--- src/rtl/two_pulses_pkg.sv ---
// Shared definitions for the x/y pulse stimulus generator and its
// downstream two-pulse detector.
package two_pulses_pkg;

  // Default width of the y-count and gap fields and of the internal counters.
  localparam int TP_CNT_W = 8;

  // Number of y pulses in the positive sequence. The detector uses the same
  // value as its y-count target.
  localparam int TP_DEF_Y = 2;

  // Width of the state encoding.
  localparam int TP_STATE_W = 3;

  // Generator states. Code 3'b111 is unused. The FSM recovers from it to IDLE.
  typedef enum logic [TP_STATE_W-1:0] {
    ST_IDLE    = 3'd0,
    ST_X_OPEN  = 3'd1,
    ST_Y_PULSE = 3'd2,
    ST_X_CLOSE = 3'd3,
    ST_TERM_Y  = 3'd4,
    ST_GAP     = 3'd5,
    ST_DONE    = 3'd6
  } tp_state_e;

  // True for the states that drive a pulse on x_o.
  function automatic logic tp_is_x(input tp_state_e s);
    return (s == ST_X_OPEN) || (s == ST_X_CLOSE);
  endfunction

  // True for the states that drive a pulse on y_o.
  function automatic logic tp_is_y(input tp_state_e s);
    return (s == ST_Y_PULSE) || (s == ST_TERM_Y);
  endfunction

endpackage

--- src/rtl/two_pulses_gen.sv ---
// Stimulus generator for the x/y pulse protocol. It emits an opening x, a
// programmable number of y pulses, a closing x and an optional trailing y.
// It can insert idle gap cycles after each pulse. All outputs are registered.
//
// Handshake: start_i is sampled only in IDLE. An accepted start raises busy_o
// from the next cycle, which is also the cycle of the opening x pulse.
// busy_o stays high until the cycle before DONE. In the DONE cycle done_o is
// high for exactly one cycle and busy_o is low. Any start_i seen while busy,
// or in the DONE cycle, is dropped and not queued.
module two_pulses_gen
  import two_pulses_pkg::*;
#(
  parameter int CNT_W = TP_CNT_W,
  parameter int DEF_Y = TP_DEF_Y
) (
  input  logic                  clk,
  input  logic                  reset,
  input  logic                  start_i,
  input  logic                  cfg_default_i,
  input  logic [CNT_W-1:0]      y_count_i,
  input  logic [CNT_W-1:0]      gap_i,
  input  logic                  term_y_i,
  output logic                  x_o,
  output logic                  y_o,
  output logic                  busy_o,
  output logic                  done_o,
  output logic [TP_STATE_W-1:0] state_dbg_o
);

  localparam logic [CNT_W-1:0] DEF_Y_C = CNT_W'(DEF_Y);

  // FSM state and the state that GAP returns to.
  tp_state_e state_q, state_d;
  tp_state_e ret_q, ret_d;

  // Configuration latched when start is accepted.
  logic [CNT_W-1:0] y_lat_q, y_lat_d;
  logic [CNT_W-1:0] gap_lat_q, gap_lat_d;
  logic             term_lat_q, term_lat_d;

  // Gap down-counter and y up-counter.
  logic [CNT_W-1:0] gap_cnt_q, gap_cnt_d;
  logic [CNT_W-1:0] y_cnt_q, y_cnt_d;
  logic [CNT_W-1:0] y_cnt_inc;

  // Registered outputs.
  logic x_q, x_d;
  logic y_q, y_d;
  logic busy_q, busy_d;
  logic done_q, done_d;

  // Set by a pulse state: the pulse is over, continue at 'resume'. A GAP
  // stretch is inserted first when a non-zero gap was latched.
  logic      pulse_end;
  tp_state_e resume;

  assign y_cnt_inc = y_cnt_q + 1'b1;

  // Next-state logic: sequence walk, config capture and counters.
  always_comb begin
    state_d    = state_q;
    ret_d      = ret_q;
    y_lat_d    = y_lat_q;
    gap_lat_d  = gap_lat_q;
    term_lat_d = term_lat_q;
    gap_cnt_d  = gap_cnt_q;
    y_cnt_d    = y_cnt_q;
    pulse_end  = 1'b0;
    resume     = ST_IDLE;

    case (state_q)
      ST_IDLE: begin
        if (start_i) begin
          state_d    = ST_X_OPEN;
          y_lat_d    = cfg_default_i ? DEF_Y_C : y_count_i;
          gap_lat_d  = gap_i;
          term_lat_d = term_y_i;
          y_cnt_d    = '0;
          gap_cnt_d  = '0;
        end
      end

      ST_X_OPEN: begin
        pulse_end = 1'b1;
        resume    = (y_lat_q == '0) ? ST_X_CLOSE : ST_Y_PULSE;
      end

      ST_Y_PULSE: begin
        // The compare uses the incremented value. It matches before the
        // counter could wrap, even for the largest count.
        y_cnt_d   = y_cnt_inc;
        pulse_end = 1'b1;
        resume    = (y_cnt_inc == y_lat_q) ? ST_X_CLOSE : ST_Y_PULSE;
      end

      ST_X_CLOSE: begin
        if (term_lat_q) begin
          pulse_end = 1'b1;
          resume    = ST_TERM_Y;
        end else begin
          state_d = ST_DONE;
        end
      end

      ST_TERM_Y: begin
        // The trailing y is never followed by a gap.
        state_d = ST_DONE;
      end

      ST_GAP: begin
        // The counter was loaded on entry. The last gap cycle is the one
        // that sees 1. The counter saturates at 0 and never wraps.
        if (gap_cnt_q != '0) begin
          gap_cnt_d = gap_cnt_q - 1'b1;
        end
        if (gap_cnt_q <= CNT_W'(1)) begin
          state_d = ret_q;
        end
      end

      ST_DONE: begin
        state_d = ST_IDLE;
      end

      default: begin
        state_d = ST_IDLE;
      end
    endcase

    if (pulse_end) begin
      if (gap_lat_q == '0) begin
        state_d = resume;
      end else begin
        state_d   = ST_GAP;
        ret_d     = resume;
        gap_cnt_d = gap_lat_q;
      end
    end
  end

  // Output decode from the next state, so the registered outputs line up
  // with the state they describe.
  always_comb begin
    x_d    = tp_is_x(state_d);
    y_d    = tp_is_y(state_d);
    done_d = (state_d == ST_DONE);
    busy_d = (state_d != ST_IDLE) && (state_d != ST_DONE);
  end

  // State, counters, latched config and outputs. Reset is synchronous.
  always_ff @(posedge clk) begin
    if (reset) begin
      state_q    <= ST_IDLE;
      ret_q      <= ST_IDLE;
      y_lat_q    <= '0;
      gap_lat_q  <= '0;
      term_lat_q <= 1'b0;
      gap_cnt_q  <= '0;
      y_cnt_q    <= '0;
      x_q        <= 1'b0;
      y_q        <= 1'b0;
      busy_q     <= 1'b0;
      done_q     <= 1'b0;
    end else begin
      state_q    <= state_d;
      ret_q      <= ret_d;
      y_lat_q    <= y_lat_d;
      gap_lat_q  <= gap_lat_d;
      term_lat_q <= term_lat_d;
      gap_cnt_q  <= gap_cnt_d;
      y_cnt_q    <= y_cnt_d;
      x_q        <= x_d;
      y_q        <= y_d;
      busy_q     <= busy_d;
      done_q     <= done_d;
    end
  end

  assign x_o         = x_q;
  assign y_o         = y_q;
  assign busy_o      = busy_q;
  assign done_o      = done_q;
  assign state_dbg_o = state_q;

endmodule

--- config.mk ---
export PLATFORM = ihp-sg13g2
export DESIGN_NAME = two_pulses_gen
export DESIGN_NICKNAME = d
export VERILOG_FILES = /design/src/rtl/two_pulses_pkg.sv /design/src/rtl/two_pulses_gen.sv
export SDC_FILE = /design/constraint.sdc
export NUM_CORES = 1
export LEC_CHECK = 0
export ABC_AREA = 1
export ABC_CLOCK_PERIOD_IN_PS = 1800
export BUFFER_PORTS_ARGS = -buffer_cell sg13g2_buf_2
export CORE_MARGIN = 20
export CORE_UTILIZATION = 55
export DETAILED_ROUTE_END_ITERATION = 10
export GPL_ROUTABILITY_DRIVEN = 0
export PLACE_DENSITY = 0.77
export SLEW_MARGIN = 20
export SYNTH_ARGS = -nofsm -noshare
export SYNTH_HDL_FRONTEND = slang
export SYNTH_SLANG_ARGS = --single-unit
--- constraint.sdc ---
create_clock -name clk -period 1.8 [get_ports clk]
set_input_delay 0.18 -clock clk [delete_from_list [all_inputs] [get_ports clk]]
set_output_delay 0.18 -clock clk [all_outputs]
set_load 0.005 [all_outputs]
=== After elaboration in Yosys (flattened, before gate mapping) ===
Index checks and enable logic that the tools add are counted.

* Input port bits: 21
* Output and inout bits: 7
* Bits in registers: 43
* Logic and storage cells: 61

* Muxes and demuxes: 20
* Equal/unequal tests: 13
* Order comparisons: 1
* $add $sub $neg: 2
* Reductions and logical operators: 13
* Bitwise gates (word level): 1

{| class="wikitable"
|+ Operators with widths
! cell !! number
|-
| 8-bit 2-to-1 mux || 6
|-
| 8-bit one-hot mux with 2 select lines || 2
|-
| 3-bit 2-to-1 mux || 6
|-
| 8-bit logical NOT || 2
|-
| 3-bit one-hot mux with 5 select lines || 1
|-
| 3-bit by 2-bit equality test with 1-bit output (second input constant) || 4
|-
| 3-bit equality test (second input constant) || 4
|-
| 3-bit one-hot mux with 3 select lines || 1
|-
| 8-bit by 1-bit adder with 8-bit output (second input constant) || 1
|-
| 8-bit equality test || 1
|-
| 8-bit by 1-bit <= comparator with 1-bit output (second input constant) || 1
|-
| 8-bit nonzero test || 1
|-
| 8-bit by 1-bit subtractor with 8-bit output (second input constant) || 1
|-
| 3-bit by 1-bit equality test with 1-bit output (second input constant) || 2
|-
| 2-bit AND reduction || 3
|-
| 3-bit logical NOT || 1
|-
| 1-bit 2-to-1 mux || 3
|-
| 3-bit inequality test (second input constant) || 1
|-
| 3-bit nonzero test || 1
|-
| 1-bit logical OR || 2
|-
| 2-bit inequality test (second input constant) || 1
|-
| 1-bit one-hot mux with 2 select lines || 1
|-
| 2-bit nonzero test || 1
|-
| 2-bit OR reduction || 1
|-
| other kinds (2) || 2
|}

=== Depth between registers and ports, before layout ===
Gate-level depths: netlist of run 1.

* Word-level depth: 8
* Gate-level depth with buffers: 17
* Gate-level depth less buffers: 16

=== Least setup slack after synthesis of run 1 ===
No wires, ideal clock.

* Path type: register to register
* Start point: register y_cnt_q[0]
* End point: register y_q (netlist: y_o)
* Clock period less this slack: 1,330 ps
* Path buffers: 1
* Setup slack: 470 ps
* Required time: 1,681 ps
* Setup time: 119 ps
* Arrival time: 1,211 ps
* Stages on the path, launching flop included: 14
* Cell sequence: dfrbpq_1 -> buf_8 -> nand3_1 -> nor2_2 -> nand3_1 -> nand3b_1 -> nand2_1 -> nand2_2 -> nand2_2 -> nand2_2 -> nand3_1 -> nand2_2 -> a21oi_1 -> nor2_1

* Cells in the longest elaborated chain, start to end: 8
* Elaborated cells between the ends (all ways): 9
* Those cells by class: add/sub (1); eq/ne (3); mux (4); reduce/logical (1)

{| class="wikitable"
|+ Ends and longest elaborated chain
! what !! line !! RTL
|-
| start: declaration || two_pulses_gen.sv:43 || <nowiki>logic [CNT_W-1:0] y_cnt_q, y_cnt_d;</nowiki>
|-
| start signal: assignment || two_pulses_gen.sv:171 || <nowiki>y_cnt_q <= y_cnt_d;</nowiki>
|-
| 8-bit by 1-bit adder with 8-bit output (*) || two_pulses_gen.sv:57 || <nowiki>assign y_cnt_inc = y_cnt_q + 1'b1;</nowiki>
|-
| 8-bit equality test (*) || two_pulses_gen.sv:93 || <nowiki>resume = (y_cnt_inc == y_lat_q) ? ST_X_CLOSE : ST_Y_PULSE;</nowiki>
|-
| 1-bit 2-to-1 mux (*) || two_pulses_gen.sv:93 ||
|-
| 3-bit one-hot mux with 3 select lines (*) || two_pulses_gen.sv:71 || <nowiki>case (state_q)</nowiki>
|-
| 3-bit 2-to-1 mux (*) || two_pulses_gen.sv:131 || <nowiki>if (gap_lat_q == '0) begin</nowiki>
|-
| 3-bit 2-to-1 mux (*) || two_pulses_gen.sv:130 || <nowiki>if (pulse_end) begin</nowiki>
|-
| 3-bit by 2-bit equality test with 1-bit output or 3-bit equality test (tied branches) || two_pulses_pkg.sv:33 || <nowiki>return (s == ST_Y_PULSE) || (s == ST_TERM_Y);</nowiki>
|-
| 1-bit logical OR (*) || two_pulses_pkg.sv:33 ||
|-
| end signal: assignment || two_pulses_gen.sv:173 || <nowiki>y_q <= y_d;</nowiki>
|-
| end: declaration || two_pulses_gen.sv:48 || <nowiki>logic y_q, y_d;</nowiki>
|}

Mark *: on every way between the ends. The rest lies on a longest branch, timed or not.
A chain may end at the register's enable or synchronous reset.

=== Worst setup path in the final report of run 1 ===
Same ends and word-level chain as after synthesis.

==> flow_metrics.py, run 1 <==
metrics = {
    "grt": {
        "grt_first_pass_wirelength_um": 12400,
        "grt_util_all_layers_pct": 6.76,
        "overflow": 0,
        "antenna_found_initial": 0,
        "grt_max_degree": 9,
        "first_global_vias": 2196,
    },
    "timing": {
        "relSlewSlack_pct": 84.3,
        "worstMarginPinSlew_ps": 394,
        "fin_tns_setup_ps": 0,
        "whs_ps": 149,
        "rsz0062_at_grt": "false",
        "final_max_slew_viol_count": 0,
        "min_period_over_period_pct": 89.7,
        "finalSetupViolCount": 0,
        "fin_skew_ps": 5.30,
        "fin_crit_ps": 1610,
        "drv_fanout": 0,
        "hold_viol": 0,
        "fmax_mhz": 619,
    },
    "critical_path": {
        "r2r_start": "y_cnt_q[0]",
        "path_delay_family": "simple AND/OR/NAND/NOR gates",
        "rrSetupSlack_ps": 190,
        "cp-start-kind": "flip-flop",
        "crit_chain": "nand3_1 -> nor2_2 -> nand3_1 -> nand3b_1 -> nand2_1 -> nand2_2 -> nand2_2 -> nand2_2 -> nand3_1 -> nand2_2 -> a21oi_1 -> nor2_1",
        "slowest_delay_ps": 280,
        "path_class": "flip-flop to flip-flop",
        "critPathSlowestCell": "dfrbpq_1",
        "path_common_cell": "nand2_2",
        "r2r_cells": 12,
        "endpoint_kind": "flip-flop",
        "r2r-end": "y_o",
        "cp_max_fo": 8,
        "required_ps": 1910,
        "arrival_ps": 1730,
        "crit_buf_inv": 0,
    },
    "placement": {
        "placedCellCount": 390,
        "place_hpwl_um": 5840,
        "portBuffers": 27,
    },
    "die": {
        "start_util_pct": 59.1,
        "die_area_um2": 16600,
        "coreArea_um2": 7340,
        "dieHeight_um": 129,
        "taps": 0,
        "rows": 22,
        "ios": 28,
        "die_x_um": 129,
    },
    "pwr": {
        "ir_worst_vdd_mv": 13.5,
        "fin_total_pwr_mw": 2.99,
        "p_leak_nw": 162,
        "power_density_nw_per_um2": 592,
    },
    "route": {
        "drt_wl_total_um": 7430,
        "drt-metal2-wl_um": 3610,
        "wl_metal3_um": 3660,
        "drcViolationCount": 0,
        "wl_per_cell_um": 18.4,
        "drt_iter0_drc": 90,
        "vias": 2122,
        "wl_metal4_um": 164,
        "dr.pass1.iters": 4,
        "antenna_left": 0,
        "vias_per_cell": 5.25,
    },
    "cells_and_area": {
        "antenna-diode-count": 0,
        "num-nets-final": 422,
        "layout_commonest_cell": "nand2_1",
        "instances_no_fill": 404,
        "final_cell_mix": "nand2_1, inv_1, dfrbpq_1, tiehi, a21oi_1",
        "final_layout_size_suffix_gt1_share_pct": 10.9,
        "areaGrowthSynthToFinish_pct": 16.6,
        "n_fill_cell": 374,
    },
    "min_path": {
        "min_to": "y_lat_q[6]",
        "min_path_cells": 3,
        "min_path_type": "input port to flip-flop",
        "worstHoldStart": "y_count_i[6]",
    },
    "clock_tree": {
        "cts_resized": 0,
        "cts_buffers": 9,
        "cts_setup_buffers": 0,
        "htreeDepth": 3,
        "ctsLongestPathBuffers": 2,
        "clock_latency_ps": 230,
        "clock-sinks": 43,
        "cts_tree": "done",
        "cts.reportedPaths.clkPinSlew_ps": 50,
        "holdBufCountCts": 0,
        "cts_root_buf": "buf_4",
    },
    "synth": {
        "syn_area_um2": 4340,
        "synth.largest_area_cell": "dfrbpq_1",
        "synth_top_area_share_pct": 48.6,
        "netlist_instances": 317,
        "yosys_warnings": 1,
        "synth-seq-cells": 43,
        "synth_area_leaders": "dfrbpq_1, nand2_1, a21oi_1",
        "ys_types": 21,
        "avgSynthCellArea_um2": 13.7,
        "synth.yosys.seq_area_share_pct": 48.6,
    },
    "flow_run": {
        "cap_violations": 0,
    },
    "outcome": {
        "status": "finished clean",
    },
}
==> cell type report <==
class,instances,area (µm²),share of cell area [%]
sequential,43,2110,41.6
multi-input combinational,222,1910,37.8
timing repair buffer,40,339,6.71
tie,43,312,6.17
inverter,42,229,4.52
clock buffer,9,131,2.58
clock inverter,5,27.2,0.538
==> worst reg2reg max path: stages (launching register included) <==
cell	delay, ps
dfrbpq_1	280
nand3_1	240
nor2_2	120
nand3_1	160
nand3b_1	180
nand2_1	70
nand2_2	50
nand2_2	30
nand2_2	50
nand3_1	50
nand2_2	110
a21oi_1	100
nor2_1	50
==> through the flow <==
| stage | util [%] | setup WS (ps) | area, µm² |
|---|---|---|---|
| 5_1_grt | 68.9 | 9.26 | 5060 |
| 3_3_place_gp | 66.7 | 341 | 4900 |
| 6_report | 68.9 | 186 | 5060 |
| 2_1_floorplan | - | 470 | 4640 |
| 3_5_place_dp | 66.7 | 245 | 4900 |
| 4_1_cts | 68.9 | 202 | 5060 |
==> synth_stat cells <==
cell type	instances
a21oi_1	42
a22oi_1	1
and2_1	2
buf_1	8
buf_8	1
dfrbpq_1	43
inv_1	42
nand2_1	56
nand2_2	6
nand2b_1	8
nand3_1	20
nand3b_1	2
nand4_1	3
nor2_1	34
nor2_2	2
nor2b_1	2
nor3_1	11
nor4_1	4
o21ai_1	24
tiehi	1
xnor2_1	5
==> registers in the layout, indices dropped and copies added, names as in the netlist <==
signal,flops
ret_q,3
y_lat_q,8
y_o,1
gap_lat_q,8
term_lat_q,1
y_cnt_q,8
gap_cnt_q,8
done_o,1
state_dbg_o,3
x_o,1
busy_o,1
==> per-layer routing <==
| layer | vias up | part of all wire [%] | track usage, % |
|---|---|---|---|
| Metal5 | - | 0 | 0 |
| Metal4 | 0 | 2.2 | 0 |
| Metal1 | 1196 | - | - |
| Metal3 | 22 | 49 | 12.0 |
| Metal2 | 904 | 49 | 15.3 |
==> where the power goes <==
part / internal (mW) / switching, mW
clock: 0.192 / 0.219
sequential: 1.60 / 0.108
combinational: 0.308 / 0.568
total: 2.10 / 0.895
==> cell families (layout without fill, tap and decap cells) <==
| logic type | count (synthesis) | count (layout) | synth area share, % |
|---|---|---|---|
| flip-flops | 43 | 43 | 48.6 |
| AND/OR/NAND/NOR | 150 | 150 | 28.4 |
| other | 1 | 43 | 0.167 |
| XOR/XNOR | 5 | 5 | 1.67 |
| buffers and inverters | 51 | 96 | 7.15 |
| AO/OA/AOI/OAI | 67 | 67 | 14.1 |
==> worst max path at each step <==
| stage | startpoint | endpoint | cells after the start |
|---|---|---|---|
| after global placement | y_cnt_q[0] | busy_o | 13 |
| after detailed placement | y_cnt_q[0] | y_o | 12 |
| final | y_cnt_q[0] | y_o | 12 |
| after global routing | y_cnt_q[0] | y_o | 11 |
| after CTS | y_cnt_q[0] | y_o | 12 |
| after floorplan | y_cnt_q[0] | y_o | 13 |
(Power assumes the default switching activity.)
==> inputs of run 2 (changes only) <==
--- a/config.mk
+++ b/config.mk
@@ -8,11 +8,12 @@
 export ABC_AREA = 1
 export ABC_CLOCK_PERIOD_IN_PS = 1800
 export BUFFER_PORTS_ARGS = -buffer_cell sg13g2_buf_2
+export CORE_ASPECT_RATIO = 0.8
 export CORE_MARGIN = 20
 export CORE_UTILIZATION = 55
 export DETAILED_ROUTE_END_ITERATION = 10
 export GPL_ROUTABILITY_DRIVEN = 0
-export PLACE_DENSITY = 0.77
+export PLACE_DENSITY_LB_ADDON = 0.05
 export SLEW_MARGIN = 20
 export SYNTH_ARGS = -nofsm -noshare
 export SYNTH_HDL_FRONTEND = slang
==> run 2 against run 1 <==
First-iteration DRC count grew 2.2%. Maximum frequency grew 0.97%. Clock skew grew 0.88 ps. Via count shrank 0.94%. Clock-buffer cell count is the same. Critical endpoint unchanged. Global-route usage grew 0.12 points. Sequential power is essentially flat. Wire length grew 2.6%.
==> flow_metrics.py, run 2 (synthesis gave the netlist of run 1 again) <==
metrics = {
    "cells_and_area": {
        "num-nets-final": 422,
        "final_layout_size_suffix_gt1_share_pct": 11.1,
        "layout_commonest_cell": "nand2_1",
        "final_cell_mix": "nand2_1, inv_1, dfrbpq_1, tiehi, a21oi_1",
        "instances_no_fill": 404,
        "areaGrowthSynthToFinish_pct": 16.6,
        "fin_area_um2": 5060,
        "antenna-diode-count": 0,
    },
    "placement": {
        "place_hpwl_um": 6050,
        "placedCellCount": 388,
        "placed_cell_area_um2": 4890,
        "portBuffers": 27,
    },
    "critical_path": {
        "path_class": "flip-flop to flip-flop",
        "r2r_start": "y_cnt_q[0]",
        "endpoint_kind": "flip-flop",
        "required_ps": 1910,
        "arrival_ps": 1710,
        "rrSetupSlack_ps": 200,
        "cp_max_fo": 8,
        "cp-start-kind": "flip-flop",
        "r2r_cells": 14,
        "r2r-end": "y_o",
    },
    "timing": {
        "hold_viol": 0,
        "finalSetupViolCount": 0,
        "fmax_mhz": 625,
        "fin_crit_ps": 1600,
        "rsz0062_at_grt": "false",
        "min_period_over_period_pct": 88.8,
        "relSlewSlack_pct": 82.5,
        "worstMarginPinSlew_ps": 438,
        "fin_tns_setup_ps": 0,
        "drv_fanout": 0,
        "fin_skew_ps": 6.17,
        "whs_ps": 126,
        "final_max_slew_viol_count": 0,
    },
    "clock_tree": {
        "cts.reportedPaths.clkPinSlew_ps": 50,
        "htreeDepth": 3,
        "cts_tree": "done",
        "clock-sinks": 43,
        "cts_buffers": 9,
        "cts_root_buf": "buf_4",
        "holdBufCountCts": 0,
        "ctsLongestPathBuffers": 2,
        "clock_latency_ps": 230,
    },
    "flow_run": {
        "cap_violations": 0,
    },
    "die": {
        "die_x_um": 139,
        "die_area_um2": 16600,
        "ios": 28,
        "taps": 0,
        "rows": 20,
        "coreArea_um2": 7480,
        "start_util_pct": 58.0,
        "dieHeight_um": 119,
    },
    "route": {
        "drcViolationCount": 0,
        "vias": 2102,
        "drt_iter0_drc": 92,
        "antenna_left": 0,
        "drt_wl_total_um": 7630,
        "dr.pass1.iters": 4,
        "vias_per_cell": 5.20,
        "wl_per_cell_um": 18.9,
        "drt-metal2-wl_um": 3670,
        "wl_metal3_um": 3840,
        "wl_metal4_um": 114,
    },
    "outcome": {
        "status": "finished clean",
    },
    "grt": {
        "antenna_found_initial": 0,
        "grt_max_degree": 9,
        "first_global_vias": 2262,
        "grt_util_all_layers_pct": 6.87,
        "overflow": 0,
        "grt_first_pass_wirelength_um": 12900,
    },
    "min_path": {
        "min_path_type": "input port to flip-flop",
        "worstHoldStart": "reset",
        "min_to": "ret_q[2]",
        "min_path_cells": 2,
    },
    "pwr": {
        "p_leak_nw": 168,
        "fin_total_pwr_mw": 2.99,
        "power_density_nw_per_um2": 592,
        "ir_worst_vdd_mv": 12.3,
    },
}
[run 2: cell types whose count changed in the layout (fill, tap and decap cells not counted)]
cell,before,now
buf_2,27,28
buf_1,13,12
[run 2: final cells by class]
cell class                      count  area (µm²)
Clock buffer                        9         131
Clock inverter                      5        27.2
Fill cell                         391        2410
Inverter                           42         229
Multi-Input combinational cell    222        1910
Sequential cell                    43        2110
Tie cell                           43         312
Timing Repair Buffer               40         341
[run 2: timing repair]
action / CTS / global route
setup buffers: 0 / 2
setup endpoints to repair: 0 / 3
resized for setup: 0 / 0
[run 2: worst max-delay path, cell delays in order, from the launching register on]
cell	delay, ps
dfrbpq_1	280
nand3_1	190
buf_2	130
nand2_1	60
nand3_1	90
nand2_1	70
nand2_1	60
nor2_1	80
nand2_1	80
nor2_2	60
nand2_2	60
nand3_1	50
nand2_2	110
a21oi_1	100
nor2_1	50
[run 2: worst max path at each step]
stage	startpoint	endpoint	slack (ps)	cells past startpoint
6_report	y_cnt_q[0]	y_o	200	14
5_1_grt	y_cnt_q[0]	y_o	40	12
4_1_cts	y_cnt_q[0]	y_o	160	11
2_1_floorplan	y_cnt_q[0]	y_o	470	13
3_3_place_gp	y_cnt_q[0]	busy_o	330	13
3_5_place_dp	y_cnt_q[0]	y_o	180	11
[run 2: power by group]
group          internal [mW]  total, mW  switching [mW]
registers               1.60       1.71           0.115
clock network          0.192      0.412           0.220
logic                  0.305      0.867           0.562
[run 2: per-layer routing]
| metal | vias to the layer above | part of all wire, % | GRT usage (%) |
|---|---|---|---|
| Metal5 | - | 0 | 0 |
| Metal4 | 0 | 1.5 | 0 |
| Metal3 | 25 | 50 | 12.5 |
| Metal2 | 885 | 48 | 15.4 |
| Metal1 | 1192 | - | - |
[run 2: metrics by stage]
step / worst slack [ps] / utilization [%]
final: 201 / 67.7
after global routing: 39.9 / 67.7
after CTS: 161 / 67.5
after detailed placement: 181 / 65.4
after global placement: 328 / 65.4
after floorplan: 470 / -
